--- src/rtl/mm_stream_param_pkg.sv ---
// Shared definitions for the streaming matrix multiplier: FSM state encoding and width helpers.
package mm_stream_param_pkg;

  typedef enum logic [2:0] {
    READ_A,
    READ_B,
    CHECK,
    MAC,
    EMIT,
    ERR,
    DONE
  } state_t;

  function automatic int idx_w(input int max_dim);
    return (max_dim < 2) ? 1 : $clog2(max_dim);
  endfunction

  // Narrowest out_data that holds a full dot product of MAX_DIM terms without wrap.
  function automatic int min_out_w(input int data_w, input int max_dim);
    return 2 * data_w + idx_w(max_dim) + 1;
  endfunction

endpackage

--- src/rtl/mm_stream_param_mac.sv ---
// Extend/multiply/accumulate datapath: acc <= (clear ? 0 : acc) + ext(a) * ext(b) when enabled.
module mm_stream_param_mac
  import mm_stream_param_pkg::*;
#(
  parameter int DATA_W = 8,
  parameter int OUT_W  = 20,
  parameter int SIGNED = 1
) (
  input  logic                     i_clk,
  input  logic                     i_rst,
  input  logic                     i_clear,
  input  logic                     i_en,
  input  logic [DATA_W-1:0]        i_a,
  input  logic [DATA_W-1:0]        i_b,
  output logic signed [OUT_W-1:0]  o_acc
);

  logic                    w_a_sx;
  logic                    w_b_sx;
  logic signed [OUT_W-1:0] w_a_ext;
  logic signed [OUT_W-1:0] w_b_ext;
  logic signed [OUT_W-1:0] w_prod;
  logic signed [OUT_W-1:0] r_acc;

  assign w_a_sx  = (SIGNED != 0) ? i_a[DATA_W-1] : 1'b0;
  assign w_b_sx  = (SIGNED != 0) ? i_b[DATA_W-1] : 1'b0;
  assign w_a_ext = {{(OUT_W-DATA_W){w_a_sx}}, i_a};
  assign w_b_ext = {{(OUT_W-DATA_W){w_b_sx}}, i_b};
  assign w_prod  = w_a_ext * w_b_ext;

  always_ff @(posedge i_clk) begin
    if (i_rst) begin
      r_acc <= '0;
    end else if (i_en) begin
      r_acc <= (i_clear ? '0 : r_acc) + w_prod;
    end
  end

  assign o_acc = r_acc;

endmodule

--- src/rtl/mm_stream_param.sv ---
// Streaming C = A x B with runtime shapes up to MAX_DIM; first result 2+cols(A) cycles after busy rises.
// Input is held off with busy while computing; beats presented during busy are dropped.
module mm_stream_param
  import mm_stream_param_pkg::*;
#(
  parameter int DATA_W  = 8,
  parameter int MAX_DIM = 4,
  parameter int OUT_W   = 20,
  parameter int SIGNED  = 1
) (
  input  logic              i_clk,
  input  logic              i_rst,
  input  logic              i_in_valid,
  input  logic [DATA_W-1:0] i_in_data,
  input  logic              i_col_end,
  input  logic              i_row_end,
  output logic              o_busy,
  output logic              o_valid,
  output logic [OUT_W-1:0]  o_out_data,
  output logic              o_is_legal,
  output logic              o_change_row
);

  localparam int IDX_W = idx_w(MAX_DIM);
  localparam int CNT_W = IDX_W + 1;
  localparam logic [CNT_W-1:0] MAX_C = CNT_W'(MAX_DIM);

  if (OUT_W < min_out_w(DATA_W, MAX_DIM)) begin : g_out_w_check
    $error("OUT_W too narrow for DATA_W and MAX_DIM");
  end

  state_t                  r_state;
  logic [DATA_W-1:0]       r_a [MAX_DIM][MAX_DIM];
  logic [DATA_W-1:0]       r_b [MAX_DIM][MAX_DIM];
  logic [CNT_W-1:0]        r_r, r_c;
  logic [CNT_W-1:0]        r_rows_a, r_cols_a, r_rows_b, r_cols_b;
  logic [IDX_W-1:0]        r_i, r_j, r_k;
  logic                    r_err;
  logic                    r_busy, r_valid, r_is_legal, r_change_row;
  logic [OUT_W-1:0]        r_out_data;

  logic                    w_beat, w_last_col, w_in_range, w_reading;
  logic [CNT_W-1:0]        w_c_next, w_r_next, w_cols_cur;
  logic                    w_k_last, w_j_last, w_i_last;
  logic signed [OUT_W-1:0] w_acc;

  assign w_reading  = (r_state == READ_A) || (r_state == READ_B);
  assign w_beat     = i_in_valid & ~r_busy & w_reading;
  assign w_last_col = i_col_end | i_row_end;
  assign w_in_range = (r_r < MAX_C) && (r_c < MAX_C);
  // Counters saturate at MAX_DIM; any beat landing there has already raised err.
  assign w_c_next   = (r_c == MAX_C) ? r_c : r_c + 1'b1;
  assign w_r_next   = (r_r == MAX_C) ? r_r : r_r + 1'b1;
  assign w_cols_cur = (r_state == READ_A) ? r_cols_a : r_cols_b;
  assign w_k_last   = ({1'b0, r_k} == r_cols_a - 1'b1);
  assign w_j_last   = ({1'b0, r_j} == r_cols_b - 1'b1);
  assign w_i_last   = ({1'b0, r_i} == r_rows_a - 1'b1);

  always_ff @(posedge i_clk) begin
    if (w_beat && w_in_range) begin
      if (r_state == READ_A) begin
        r_a[r_r[IDX_W-1:0]][r_c[IDX_W-1:0]] <= i_in_data;
      end else begin
        r_b[r_r[IDX_W-1:0]][r_c[IDX_W-1:0]] <= i_in_data;
      end
    end
  end

  mm_stream_param_mac #(
    .DATA_W (DATA_W),
    .OUT_W  (OUT_W),
    .SIGNED (SIGNED)
  ) u_mac (
    .i_clk   (i_clk),
    .i_rst   (i_rst),
    .i_clear (r_k == '0),
    .i_en    (r_state == MAC),
    .i_a     (r_a[r_i][r_k]),
    .i_b     (r_b[r_k][r_j]),
    .o_acc   (w_acc)
  );

  always_ff @(posedge i_clk) begin
    if (i_rst) begin
      r_state      <= READ_A;
      r_busy       <= 1'b0;
      r_valid      <= 1'b0;
      r_out_data   <= '0;
      r_is_legal   <= 1'b1;
      r_change_row <= 1'b0;
      r_r          <= '0;
      r_c          <= '0;
      r_rows_a     <= '0;
      r_cols_a     <= '0;
      r_rows_b     <= '0;
      r_cols_b     <= '0;
      r_i          <= '0;
      r_j          <= '0;
      r_k          <= '0;
      r_err        <= 1'b0;
    end else begin
      r_valid      <= 1'b0;
      r_is_legal   <= 1'b1;
      r_change_row <= 1'b0;
      case (r_state)
        READ_A, READ_B: begin
          if (w_beat) begin
            if (!w_in_range) r_err <= 1'b1;
            if (w_last_col) begin
              if (r_r == '0) begin
                if (r_state == READ_A) r_cols_a <= w_c_next;
                else                   r_cols_b <= w_c_next;
              end else if (w_c_next != w_cols_cur) begin
                r_err <= 1'b1;
              end
              r_c <= '0;
              r_r <= w_r_next;
              if (i_row_end) begin
                r_r <= '0;
                if (r_state == READ_A) begin
                  r_rows_a <= w_r_next;
                  r_state  <= READ_B;
                end else begin
                  r_rows_b <= w_r_next;
                  r_busy   <= 1'b1;
                  r_state  <= CHECK;
                end
              end
            end else begin
              r_c <= w_c_next;
            end
          end
        end
        CHECK: begin
          r_i <= '0;
          r_j <= '0;
          r_k <= '0;
          r_state <= (r_err || (r_cols_a != r_rows_b)) ? ERR : MAC;
        end
        MAC: begin
          if (w_k_last) r_state <= EMIT;
          else          r_k <= r_k + 1'b1;
        end
        EMIT: begin
          r_valid      <= 1'b1;
          r_out_data   <= w_acc;
          r_change_row <= w_j_last;
          r_k          <= '0;
          r_state      <= MAC;
          if (w_j_last) begin
            r_j <= '0;
            r_i <= r_i + 1'b1;
            if (w_i_last) r_state <= DONE;
          end else begin
            r_j <= r_j + 1'b1;
          end
        end
        ERR: begin
          r_valid    <= 1'b1;
          r_is_legal <= 1'b0;
          r_out_data <= '0;
          r_state    <= DONE;
        end
        DONE: begin
          r_busy   <= 1'b0;
          r_rows_a <= '0;
          r_cols_a <= '0;
          r_rows_b <= '0;
          r_cols_b <= '0;
          r_r      <= '0;
          r_c      <= '0;
          r_err    <= 1'b0;
          r_state  <= READ_A;
        end
        default: r_state <= READ_A;
      endcase
    end
  end

  assign o_busy       = r_busy;
  assign o_valid      = r_valid;
  assign o_out_data   = r_out_data;
  assign o_is_legal   = r_is_legal;
  assign o_change_row = r_change_row;

endmodule

--- config.mk ---
export PLATFORM = ihp-sg13g2
export DESIGN_NAME = mm_stream_param
export DESIGN_NICKNAME = d
export VERILOG_FILES = /design/src/rtl/mm_stream_param_pkg.sv /design/src/rtl/mm_stream_param_mac.sv /design/src/rtl/mm_stream_param.sv
export SDC_FILE = /design/constraint.sdc
export NUM_CORES = 1
export LEC_CHECK = 0
export ABC_AREA = 1
export CORE_UTILIZATION = 55
export DETAILED_ROUTE_END_ITERATION = 12
export DONT_BUFFER_PORTS = 1
export HOLD_SLACK_MARGIN = 0.15
export PLACE_DENSITY = 0.76
export RECOVER_POWER = 100
export SKIP_LAST_GASP = 1
export SLEW_MARGIN = 20
export SYNTH_ARGS = -nofsm -noshare
export SYNTH_HDL_FRONTEND = slang
export SYNTH_SLANG_ARGS = --single-unit
--- constraint.sdc ---
create_clock -name i_clk -period 3.6 [get_ports i_clk]
set_input_delay 0.18 -clock i_clk [delete_from_list [all_inputs] [get_ports i_clk]]
set_output_delay 0.18 -clock i_clk [all_outputs]
set_load 0.02 [all_outputs]
### Yosys cells after proc, flatten, opt, wreduce, memory -nomap -nowiden

Memory sizes are Yosys's and may differ from the RTL's. A register that Yosys moved wholly into a read port is not among the register bits.
Index checks and enable logic that the tools add are counted.

| word-level totals | value |
|---|---|
| bits in registers | 72 |
| RAM bits | 256 |
| bits of input ports | 13 |
| memories | 2 |

| cells by class | value |
|---|---|
| add/subtract/negate cells | 9 |
| $mul | 1 |
| magnitude comparators | 6 |
| equal/unequal tests | 22 |
| muxes and demuxes | 78 |
| bitwise logic cells | 8 |
| reductions and logical operators | 25 |

Memory list:

| name | depth | width | rd ports | clocked after Yosys merged registers in | write ports | RTL line | text |
|---|---|---|---|---|---|---|---|
| r_a | 4 | 32 | 1 | 1 | 1 | mm_stream_param.sv:33 | `logic [DATA_W-1:0] r_a [MAX_DIM][MAX_DIM];` |
| r_b | 4 | 32 | 1 | 1 | 1 | mm_stream_param.sv:34 | `logic [DATA_W-1:0] r_b [MAX_DIM][MAX_DIM];` |

Operators by type and width:

| operator | number |
|---|---|
| 3-bit two-way mux | 31 |
| 32-bit two-way mux | 2 |
| 8-bit two-way mux | 5 |
| 20-bit case mux with 2 select lines | 1 |
| 3-bit case mux with 2 select lines | 6 |
| 8-bit binary-select mux with 2-bit select | 2 |
| 20-bit adder | 1 |
| 20-bit two-way mux | 1 |
| 5-bit AND reduction | 4 |
| 2-bit inequality test, second input constant | 9 |
| 8-bit demux with 2-bit select | 1 |
| 8-bit by 8-bit multiplier with 16-bit output | 1 |
| 2-bit two-way mux | 8 |
| 3-bit == test, second input constant | 5 |
| 1-bit two-way mux | 15 |
| 3-bit case mux with 5 select lines | 1 |
| 2-bit case mux with 2 select lines | 3 |
| 2-bit by 3-bit == test with 1-bit output | 3 |
| 3-bit >= comparator, second input constant | 3 |
| 2-bit NOT with 3-bit output | 3 |
| 3-bit by 1-bit subtractor with 3-bit output, second input constant | 3 |
| 2-bit nonzero test | 4 |
| 2-bit OR reduction | 4 |
| 2-bit by 1-bit adder with 2-bit output, second input constant | 3 |
| 17 further kinds | 30 |

### Depth between registers and ports, before layout

Gate-level depths: netlist of the first run.

| depth | value |
|---|---|
| depth in word-level cells | 8 |
| depth in mapped cells | 52 |
| depth with buffers taken out | 49 |

### Modules after synthesis

From an unflattened synthesis of the first run, not the netlist that was laid out.

| second synthesis, totals | value |
|---|---|
| cells, all modules | 2483 |
| area, all modules | 35397.8 um2 |

Modules (own cells, without submodules):

| module | instances | cells an instance | area an instance (um2) |
|---|---|---|---|
| mm_stream_param | 1 | 1732 | 27332.9 |
| mm_stream_param_mac | 1 | 751 | 8064.9 |

### Worst setup path after synthesis of the first run

OpenSTA, ideal clock, no wires.

| path | value |
|---|---|
| path type | register to register |
| from | reg with a tool-made name |
| to | reg u_mac.r_acc[19] (netlist: u_mac.o_acc[19]) |
| setup time | 0.121 ns |
| arrival time | 3.302 ns |
| slack | 0.177 ns |
| cell stages (with the launch flop) | 51 |
| buffers on the path | 8 |
| period minus slack after synthesis | 3.423 ns |
| path through | dfrbpq_1 buf_16 inv_8 buf_16 buf_16 buf_8 o21ai_1 nand2_1 nand2_1 nand2_2 nor2_2 buf_8 nor2_2 a21oi_2 inv_1 nand2_1 nand2_2 xnor2_1 (+15 left out) nand2_2 nand2_2 nand2_2 nand2_2 nand2_2 nand2_2 nand2_1 nand2_1 buf_8 xnor2_1 nor2_1 nand3_1 nand2_2 nand2_2 nand3_1 nand2_1 nor2_1 nor2_1 |

RTL lines:

| item | RTL line | text |
|---|---|---|
| end signal, assigned | mm_stream_param_mac.sv:35 | `r_acc <= (i_clear ? '0 : r_acc) + w_prod;` |
| end, declared | mm_stream_param_mac.sv:23 | `logic signed [OUT_W-1:0] r_acc;` |

==> flow_summary.ini, run 1 <==
[detailed_routing]
wl_per_cell_um = 22.23
drc = 0
drt-vias-per-instance = 5.630
drt_iter0_markers = 1245
wl_mm = 79.21
vias = 20070
ant_nets = 0
drt_pass1_iterations = 7

[yosys]
synth_top_area_share_pct = 42.82
synth_warnings = 1
seq_area_frac_synth_pct = 42.82
synth_simple_gate_area_share_pct = 28.59
synth_comb_area_leader = simple AND/OR/NAND/NOR gates
synth_mux_area_share_pct = 0.04777
netlist_area_mm2 = 0.03798
ys_ff_latch = 332
ys_types = 37
synth_compound_area_share_pct = 13.60
yosysTopAreaCell = dfrbpq_1
synth_xor_area_share_pct = 4.663
yosysMostFrequentCell = nand2_1
syn_inst = 2763
syn_avg_cell_area_um2 = 13.75
synthTopCellsByCount = nand2_1, o21ai_1, dfrbpq_1
ys_top_cells_by_area = dfrbpq_1, nand2_1, o21ai_1
synth_ff_type = dfrbpq_1

[floorplanning]
initial_core_util_pct = 55.56
dieWidth_um = 297.8
nWellTaps = 0
die_h_um = 297.8
num_rows = 69
io_pins = 37
coreArea_mm2 = 0.06836
die_area_mm2 = 0.08868

[sta]
finalClockSkew_ns = 0.02026
tightest_slew_ns = 0.8188
rsz0062_at_grt = true
slew_violations = 0
whs_ns = 0.1864
fin_crit_ns = 4.000
fmax_mhz = 250.0
finalCritPeriodShare_pct = 111.1
final-setup-viol-count = 8
slew_headroom_pct = 67.34
layout_setup_ws_ns = -0.3998
hold_violations = 0
fanout_violations = 0

[worst_hold_path]
holdCritPathClass = input port to flop

[clocking]
clockRootBuffer = buf_8
htree_levels = 3
cts_made_buffers = 51
clockBufferDepth = 3
clock_sinks = 332
clock_latency_ns = 0.35
clk_pin_slew_ns = 0.03
cts_tree = done

[global_routing]
grt_max_degree = 41
metal3_usage_pct = 16.61
grt_usage_pct = 11.41
grt.metal4_usage_pct = 1.184
busiest_layer = Metal2
gr-total-overflow = 0
antenna_found_initial = 0
grt_util_metal2_pct = 29.27
grt_pass1_vias = 19040
grt_pass1_wl_mm = 123.4

[outcome]
status = complete, but fails checks
violations = negative setup slack

[final_layout]
multi_input_area_mm2 = 0.01817
drive_gt1_share_pct = 11.53
seq_area_mm2 = 0.01627
final_util_pct = 67.67
layout-area-overhead-vs-synth_pct = 21.78
diodes = 0
nFillCells = 3355
nets = 3572

[worst_setup_path]
cpPeakStageDelay_ns = 0.20
critPathMaxFanout = 8
endpoint_kind = flop
critPathLaunchType = flop
crit_type = flop to flop
slowest_stage = nand3_1
required_ns = 3.81
critPathArrivalTime_ns = 4.21
cp_common_cell = buf_1

[power_and_ir_drop]
leakage_uw = 1.669
power_density_mw_per_mm2 = 328.2
vdd_ir_drop_max_mv = 18.13
total_power_uw = 15180

[place]
port_buffers = 0
hpwlAfterDp_mm = 59.25
globalplace.congestion = 0.4849

[flow_run]
drv_cap = 0
## cells by family after synthesis
logic type,count (synthesis)
compound gates,556
simple gates,1322
mux,1
other cells,1
flops,332
xor+xnor,122
buf+inv,429
## critical path, delay by kind of cell, from the launching register on
| kind | cells | cell delay, ns |
|---|---|---|
| AOI/OAI and AO/OA | 2 | 0.14 |
| xor gates and xnor gates | 9 | 1.42 |
| buffers and inverters | 13 | 1.04 |
| DFF | 1 | 0.19 |
| and+or+nand+nor | 13 | 1.09 |
## area by class of cell
cell class / count / share of cell area [%]
clock buffers: 57 / 5.166
clock inverters: 1 / 0.02354
inverters: 230 / 2.973
multi-input cells: 2001 / 39.28
flip-flops and latches: 332 / 35.18
tie cells: 332 / 5.209
repair buffers: 611 / 12.17
## worst paths after layout
path	from	to	slack [ns]	cells after the start
max	flop	u_mac.o_acc[13]$_SDFFE_PP0P_	-0.40	37
min	i_in_data[7]	r_a[2][7]$_DFFE_PP_	0.19	2
max reg2reg	flop	u_mac.o_acc[13]$_SDFFE_PP0P_	-0.40	37
min reg2reg	r_b[3][15]$_DFFE_PP_	r_b[3][15]$_DFFE_PP_	0.29	2
## repair_timing
action,4_1_cts,5_1_grt
setup endpoints to repair,8,9
gates resized for setup,115,56
hold buffers,10,1
setup buffers,87,48
hold endpoints to repair,66,3
pin swaps,105,99
cloned,0,0
## placed cells by master (no fill, tap or decap), types with 2 or more instances in the layout
| cell | n |
|---|---|
| nor2b_2 | 5 |
| inv_8 | 2 |
| buf_2 | 43 |
| tiehi | 332 |
| inv_1 | 208 |
| inv_2 | 16 |
| nor3_1 | 16 |
| buf_8 | 51 |
| xnor2_1 | 84 |
| or2_1 | 2 |
| nand3b_1 | 19 |
| nor4_1 | 3 |
| nor2_1 | 152 |
| inv_4 | 3 |
| a22oi_1 | 31 |
| o21ai_1 | 353 |
| buf_4 | 14 |
| a21o_1 | 9 |
| nor2b_1 | 29 |
| nand2_2 | 136 |
| dfrbpq_1 | 328 |
| buf_16 | 54 |
| nor2_2 | 49 |
| xor2_1 | 38 |
| and2_2 | 4 |
| nand2b_2 | 9 |
| nand2_1 | 589 |
| dlygate4sd3_1 | 11 |
| nand3_1 | 154 |
| a21oi_2 | 19 |
| nand4_1 | 3 |
| inv_16 | 2 |
| nand2b_1 | 139 |
| dfrbpq_2 | 4 |
| a21oi_1 | 143 |
| and2_1 | 13 |
| buf_1 | 495 |
## routing by layer
metal,share of wire (%),routed length (um),vias to the layer above
Metal1,-,-,10330
Metal2,52,41390,8966
Metal3,40,31900,772
Metal4,7.5,5902,2
Metal5,0.033,26,-
## state kept, by name, indices dropped and copies added, names as in the netlist, 2 cells and up, named ones only
| name | cells |
|---|---|
| o_out_data | 20 |
| r_a | 128 |
| r_b | 128 |
| r_c | 3 |
| r_cols_a | 3 |
| r_cols_b | 3 |
| r_i | 2 |
| r_j | 2 |
| r_k | 2 |
| r_r | 3 |
| r_rows_a | 3 |
| r_rows_b | 3 |
| r_state | 3 |
| u_mac.o_acc | 20 |
## where the power goes
part	switching [uW]	internal, uW	total [uW]
combinational	3520	3070	6590
sequential	81.2	5290	5370
clock	1100	2110	3220
## per-stage QoR
stage / setup slack (ns) / setup TNS [ns] / cell area, um^2 / std cells
2_1_floorplan: 0.1771 / 0 / 40380 / 3094
3_3_place_gp: -0.09537 / -0.2630 / 41850 / 3366
3_5_place_dp: -0.3475 / -1.598 / 41850 / 3367
4_1_cts: -0.07885 / -0.2638 / 45630 / 3521
5_1_grt: -0.6704 / -4.734 / 46250 / 3564
6_report: -0.3998 / -2.621 / 46250 / 3564
(Power assumes the default switching activity.)
==> inputs of run 2 (changes only) <==
--- a/config.mk
+++ b/config.mk
@@ -6,11 +6,13 @@
 export NUM_CORES = 1
 export LEC_CHECK = 0
 export ABC_AREA = 1
-export CORE_UTILIZATION = 55
+export CELL_PAD_IN_SITES_DETAIL_PLACEMENT = 1
+export CELL_PAD_IN_SITES_GLOBAL_PLACEMENT = 2
+export CORE_UTILIZATION = 38
 export DETAILED_ROUTE_END_ITERATION = 12
 export DONT_BUFFER_PORTS = 1
 export HOLD_SLACK_MARGIN = 0.15
-export PLACE_DENSITY = 0.76
+export PLACE_DENSITY_LB_ADDON = 0.1
 export RECOVER_POWER = 100
 export SKIP_LAST_GASP = 1
 export SLEW_MARGIN = 20
==> run 2 against run 1 <==
Compared with the run above:
- the run still ends with negative setup slack unresolved
- critical path depth rose by 14
- final cell count is 1.4% higher
- core utilization shrank 20 points
- highest routed layer is now Metal4
- routed wire length up 13%
- setup slack worse by 0.046 ns
- hold slack improved by 0.011 ns
- fmax down 1.1%
- count of clock-buffer cells in the layout is the same
==> flow_summary.ini, run 2 (synthesis gave the netlist of run 1 again) <==
[place]
port_buffers = 0
place_area_mm2 = 0.04253
globalplace.congestion = 0.4778
hpwlAfterDp_mm = 70.46
preCtsSetupSlack_ns = -0.5071

[global_routing]
grt_pass1_vias = 20290
gr-total-overflow = 0
grt_pass1_wl_mm = 136.7
grt_usage_pct = 9.338
grt_max_degree = 41
antenna_found_initial = 1

[worst_setup_path]
cp_common_cell = nand2_2
required_ns = 3.77
crit_type = flop to flop
critPathLaunchType = flop
critPathArrivalTime_ns = 4.22
slowest_stage = dfrbpq_2
cpPeakStageDelay_ns = 0.20
critPathTopFamily = simple AND/OR/NAND/NOR gates
endpoint_kind = flop
cp.buffers_inverters = 13
critPathMaxFanout = 8

[floorplanning]
io_pins = 37
nWellTaps = 0
num_rows = 83
initial_core_util_pct = 38.33
dieWidth_um = 351.2
die_area_mm2 = 0.1233
die_h_um = 351.2
coreArea_mm2 = 0.09909

[sta]
fanout_violations = 0
final-setup-viol-count = 8
fin_crit_ns = 4.046
slew_violations = 0
hold_violations = 0
slew_headroom_pct = 57.20
finalClockSkew_ns = 0.008659
tightest_slew_ns = 1.073
layout_setup_ws_ns = -0.4455
fmax_mhz = 247.2
rsz0062_at_grt = true
finalCritPeriodShare_pct = 112.4

[final_layout]
final_util_pct = 47.47
drive_gt1_share_pct = 12.01
final_cell_mix = nand2_1, buf_1, o21ai_1
multi_input_area_mm2 = 0.01820
diodes = 0
nets = 3623
nFillCells = 7216
final_area_mm2 = 0.04704
seq_area_mm2 = 0.01627
layout-area-overhead-vs-synth_pct = 23.85
final_common_cell = nand2_1

[detailed_routing]
drt-vias-per-instance = 5.333
ant_nets = 0
vias = 19280
drt_pass1_iterations = 4
wl_per_cell_um = 24.65
wl_mm = 89.13
drt_iter0_markers = 671
drc = 0

[clocking]
cts_tree = done
clockBufferDepth = 3
clock_sinks = 332
cts_made_buffers = 51
clk_pin_slew_ns = 0.03
htree_levels = 3
clock_latency_ns = 0.29
clockRootBuffer = buf_16

[power_and_ir_drop]
vdd_ir_drop_max_mv = 9.726
power_density_mw_per_mm2 = 327.0
leakage_uw = 3.150

[outcome]
violations = negative setup slack
status = complete, but fails checks

[flow_run]
drv_cap = 0

[worst_hold_path]
holdCritPathClass = input port to flop
## run 2: cell types whose count changed in the layout (fill, tap and decap cells not counted), moves of 4 or more
| cell | previous run | this run |
|---|---|---|
| nand2_1 | 589 | 577 |
| buf_2 | 43 | 49 |
| nand2_2 | 136 | 148 |
| buf_4 | 14 | 18 |
| buf_1 | 495 | 528 |
| buf_16 | 54 | 64 |
## run 2: final timing paths
check,slack (ns),cells past startpoint,to,startpoint
worst max-delay path,-0.45,51,u_mac.o_acc[19]$_SDFFE_PP0P_,flop
worst min-delay path,0.20,3,r_rows_a[2]$_SDFFE_PP0P_,i_row_end
worst max register to register,-0.45,51,u_mac.o_acc[19]$_SDFFE_PP0P_,flop
worst min register to register,0.29,2,r_a[1][29]$_DFFE_PP_,r_a[1][29]$_DFFE_PP_
## run 2: through the flow
stage	TNS (ns)	hold WS, ns	instances	power (uW)
6_report	-2.502	0.1970	3615	15380
2_1_floorplan	0	0.2651	3094	9123
3_5_place_dp	-2.604	0.2566	3424	10910
3_3_place_gp	-1.346	0.2546	3424	10730
5_1_grt	-5.902	0.1833	3615	16300
4_1_cts	-1.059	0.1513	3579	15040
## run 2: power by group
group / switching (uW) / total (uW) / internal, uW
Combinational: 3360 / 6530 / 3180
Sequential: 73.7 / 5360 / 5290
Clock: 1180 / 3490 / 2300
Total: 4610 / 15400 / 10800
## run 2: cell type report
| class | count | share of cell area [%] |
|---|---|---|
| clock buffer | 57 | 5.497 |
| tie | 332 | 5.122 |
| sequential | 332 | 34.58 |
| timing repair buffer | 662 | 13.16 |
| clock inverter | 1 | 0.02314 |
| inverter | 230 | 2.924 |
| multi-input combinational | 2001 | 38.69 |
## run 2: what timing repair did
item                                    4_1_cts  5_1_grt
gates resized for setup                     124       28
endpoints found under the setup margin        8       11
hold buffers                                 11        0
setup buffers                                91       37
pin swaps                                   113       48
gates cloned                                  0        0
hold endpoints to repair                     56        0
## run 2: tightest hold or removal path, stage by stage
cell	delay [ns]
nor2_1	0.04
nor2_1	0.14
a21oi_1	0.09
## run 2: per-layer routing
metal / vias to the layer above / track usage [%] / wire (um)
Metal1: 10450 / - / -
Metal4: 0 / 0.1057 / 1521
Metal3: 176 / 15.17 / 39180
Metal5: - / 0 / 0
Metal2: 8656 / 22.73 / 48420
==> inputs of run 3 (changes only) <==
--- a/config.mk
+++ b/config.mk
@@ -8,6 +8,7 @@
 export ABC_AREA = 1
 export CELL_PAD_IN_SITES_DETAIL_PLACEMENT = 1
 export CELL_PAD_IN_SITES_GLOBAL_PLACEMENT = 2
+export CORE_ASPECT_RATIO = 1.4
 export CORE_UTILIZATION = 38
 export DETAILED_ROUTE_END_ITERATION = 12
 export DONT_BUFFER_PORTS = 1
==> run 3 against run 2 <==
Compared with the run above:
- final cell count is 4.0% higher
- the run still ends with negative setup slack unresolved
- via count is 5.3% higher
- first-iteration DRC count is 45% higher
- highest routed layer unchanged
- largest power group unchanged
- global-route usage is 0.55 points higher
- power is 2.4% lower
- register-to-register slack worse by 0.03 ns
- final area is 2.8% higher
- critical path depth is 3 lower
==> flow_summary.ini, run 3 (synthesis gave the netlist of run 1 again) <==
[outcome]
status = complete, but fails checks
violations = negative setup slack

[floorplanning]
die_h_um = 409.1
coreArea_mm2 = 0.09886
initial_core_util_pct = 38.42
io_pins = 37
num_rows = 98
die_area_mm2 = 0.1236
nWellTaps = 0
dieWidth_um = 302.2

[detailed_routing]
ant_nets = 0
drt_iter0_markers = 972
wl_mm = 93.57
drt-vias-per-instance = 5.400
wl_metal4_mm = 2.618
vias = 20290
drc = 0
wl_per_cell_um = 24.90
wl_metal2_mm = 55.25
metal3_length_mm = 35.70
drt_pass1_iterations = 5

[sta]
finalClockSkew_ns = 0.01532
slew_headroom_pct = 76.32
fanout_violations = 0
fin_crit_ns = 4.080
slew_violations = 0
hold_violations = 0
tightest_slew_ns = 0.5938
final-setup-viol-count = 8
layout_setup_ws_ns = -0.4800
finalCritPeriodShare_pct = 113.3
rsz0062_at_grt = true
fmax_mhz = 245.1

[worst_setup_path]
cpPeakStageDelay_ns = 0.21
required_ns = 3.78
r2r_cells = 48
critPathMaxFanout = 8
cp_common_cell = nand2_2
slowest_stage = dfrbpq_2
endpoint_kind = flop
crit_type = flop to flop
r2r-end = u_mac.o_acc[19]$_SDFFE_PP0P_
r2r_setup_slack_ns = -0.48
critPathLaunchType = flop
crit_path_end = u_mac.o_acc[19]$_SDFFE_PP0P_
critPathArrivalTime_ns = 4.26

[clocking]
clockRootBuffer = buf_16
cts_tree = done
clockBufferDepth = 3
clk_pin_slew_ns = 0.03
clock_sinks = 332
htree_levels = 3
clock_latency_ns = 0.30
cts_made_buffers = 51

[final_layout]
final_cell_mix = buf_1, nand2_1, o21ai_1
layout-area-overhead-vs-synth_pct = 27.31
drive_gt1_share_pct = 10.94
nFillCells = 7218
diodes = 0
nets = 3766
final_util_pct = 48.91
final_common_cell = buf_1

[place]
hpwlAfterDp_mm = 74.27
preCtsSetupSlack_ns = -0.8738
globalplace.congestion = 0.4652
port_buffers = 0

[global_routing]
grt_pass1_vias = 20860
gr-total-overflow = 0
grt_max_degree = 41
antenna_found_initial = 0
grt_pass1_wl_mm = 144.2
grt_usage_pct = 9.885

[power_and_ir_drop]
power_density_mw_per_mm2 = 310.3
p_int_uw = 10420
vdd_ir_drop_max_mv = 11.66
sw_frac_of_total_pct = 30.53
pwr-share-seq_pct = 35.7
combPwrFrac_pct = 40.9
power.switching_uw = 4581
leakage_uw = 3.049
clkPwrFrac_pct = 23.4

[worst_hold_path]
holdCritPathClass = input port to flop

[flow_run]
drv_cap = 0
run 3: changes by cell type in the layout (fill, tap and decap cells not counted), sizes merged:
cell         previous run  this run
buf                   708       814
dlygate4sd3            11        48
run 3: final cells by class:
type | instances | area, um^2 | share of cell area (%)
inverters | 230 | 1357 | 2.807
flip-flops and latches | 332 | 16270 | 33.64
multi-input cells | 2001 | 18100 | 37.43
clock buffers | 57 | 2586 | 5.347
clock inverters | 1 | 10.89 | 0.02251
repair buffers | 805 | 7620 | 15.76
tie cells | 332 | 2410 | 4.983
run 3: per-stage QoR:
step	std cells	total power [uW]	instance area [um^2]	hold WS [ns]	TNS [ns]
floorplan	3094	9123	40380	0.2651	0
global placement	3585	10810	43860	0.2537	-3.174
detailed placement	3586	11060	43860	0.2561	-6.008
CTS	3735	14820	47880	0.1670	-2.318
global route	3758	15890	48350	0.2011	-5.465
finish	3758	15010	48350	0.2179	-2.531
run 3: worst min-delay path by stage:
stage | from | end | slack (ns) | cells after the start
CTS | i_in_data[4] | r_a[3][28]$_DFFE_PP_ | 0.17 | 2
global placement | i_rst | o_valid$_SDFF_PP0_ | 0.25 | 1
detailed placement | i_rst | o_valid$_SDFF_PP0_ | 0.26 | 1
floorplan | r_err$_SDFFE_PP0P_ | r_err$_SDFFE_PP0P_ | 0.27 | 2
finish | i_in_data[4] | r_a[3][28]$_DFFE_PP_ | 0.22 | 2
global route | i_in_data[4] | r_a[0][28]$_DFFE_PP_ | 0.20 | 2
run 3: per-layer routing:
metal / share of wire, % / vias up / GRT usage, %
Metal5: 0 / - / 0
Metal4: 2.8 / 0 / 0.09861
Metal3: 38 / 317 / 13.80
Metal2: 59 / 9252 / 26.83
Metal1: - / 10720 / -
run 3: repair_timing:
item                                   4_1_cts  5_1_grt
pin swaps                                   39       74
hold buffers                                48        0
endpoints found under the hold margin       69        0
setup endpoints to repair                   11       11
setup buffers                               47       32
resized for setup                           52       75
run 3: critical path, delay by kind of cell, from the launching register on:
kind / cells / cell delay, ns
compound gates: 2 / 0.23
xor+xnor: 2 / 0.32
buf+inv: 13 / 1.03
flops: 1 / 0.21
simple gates: 31 / 2.16
run 3: power groups by stage:
stage,clock network [uW],registers [uW],logic (uW)
floorplan,0,5370,3750
global placement,0,5400,5420
detailed placement,0,5400,5660
CTS,3560,5360,5900
global route,3690,5370,6830
finish,3510,5360,6140
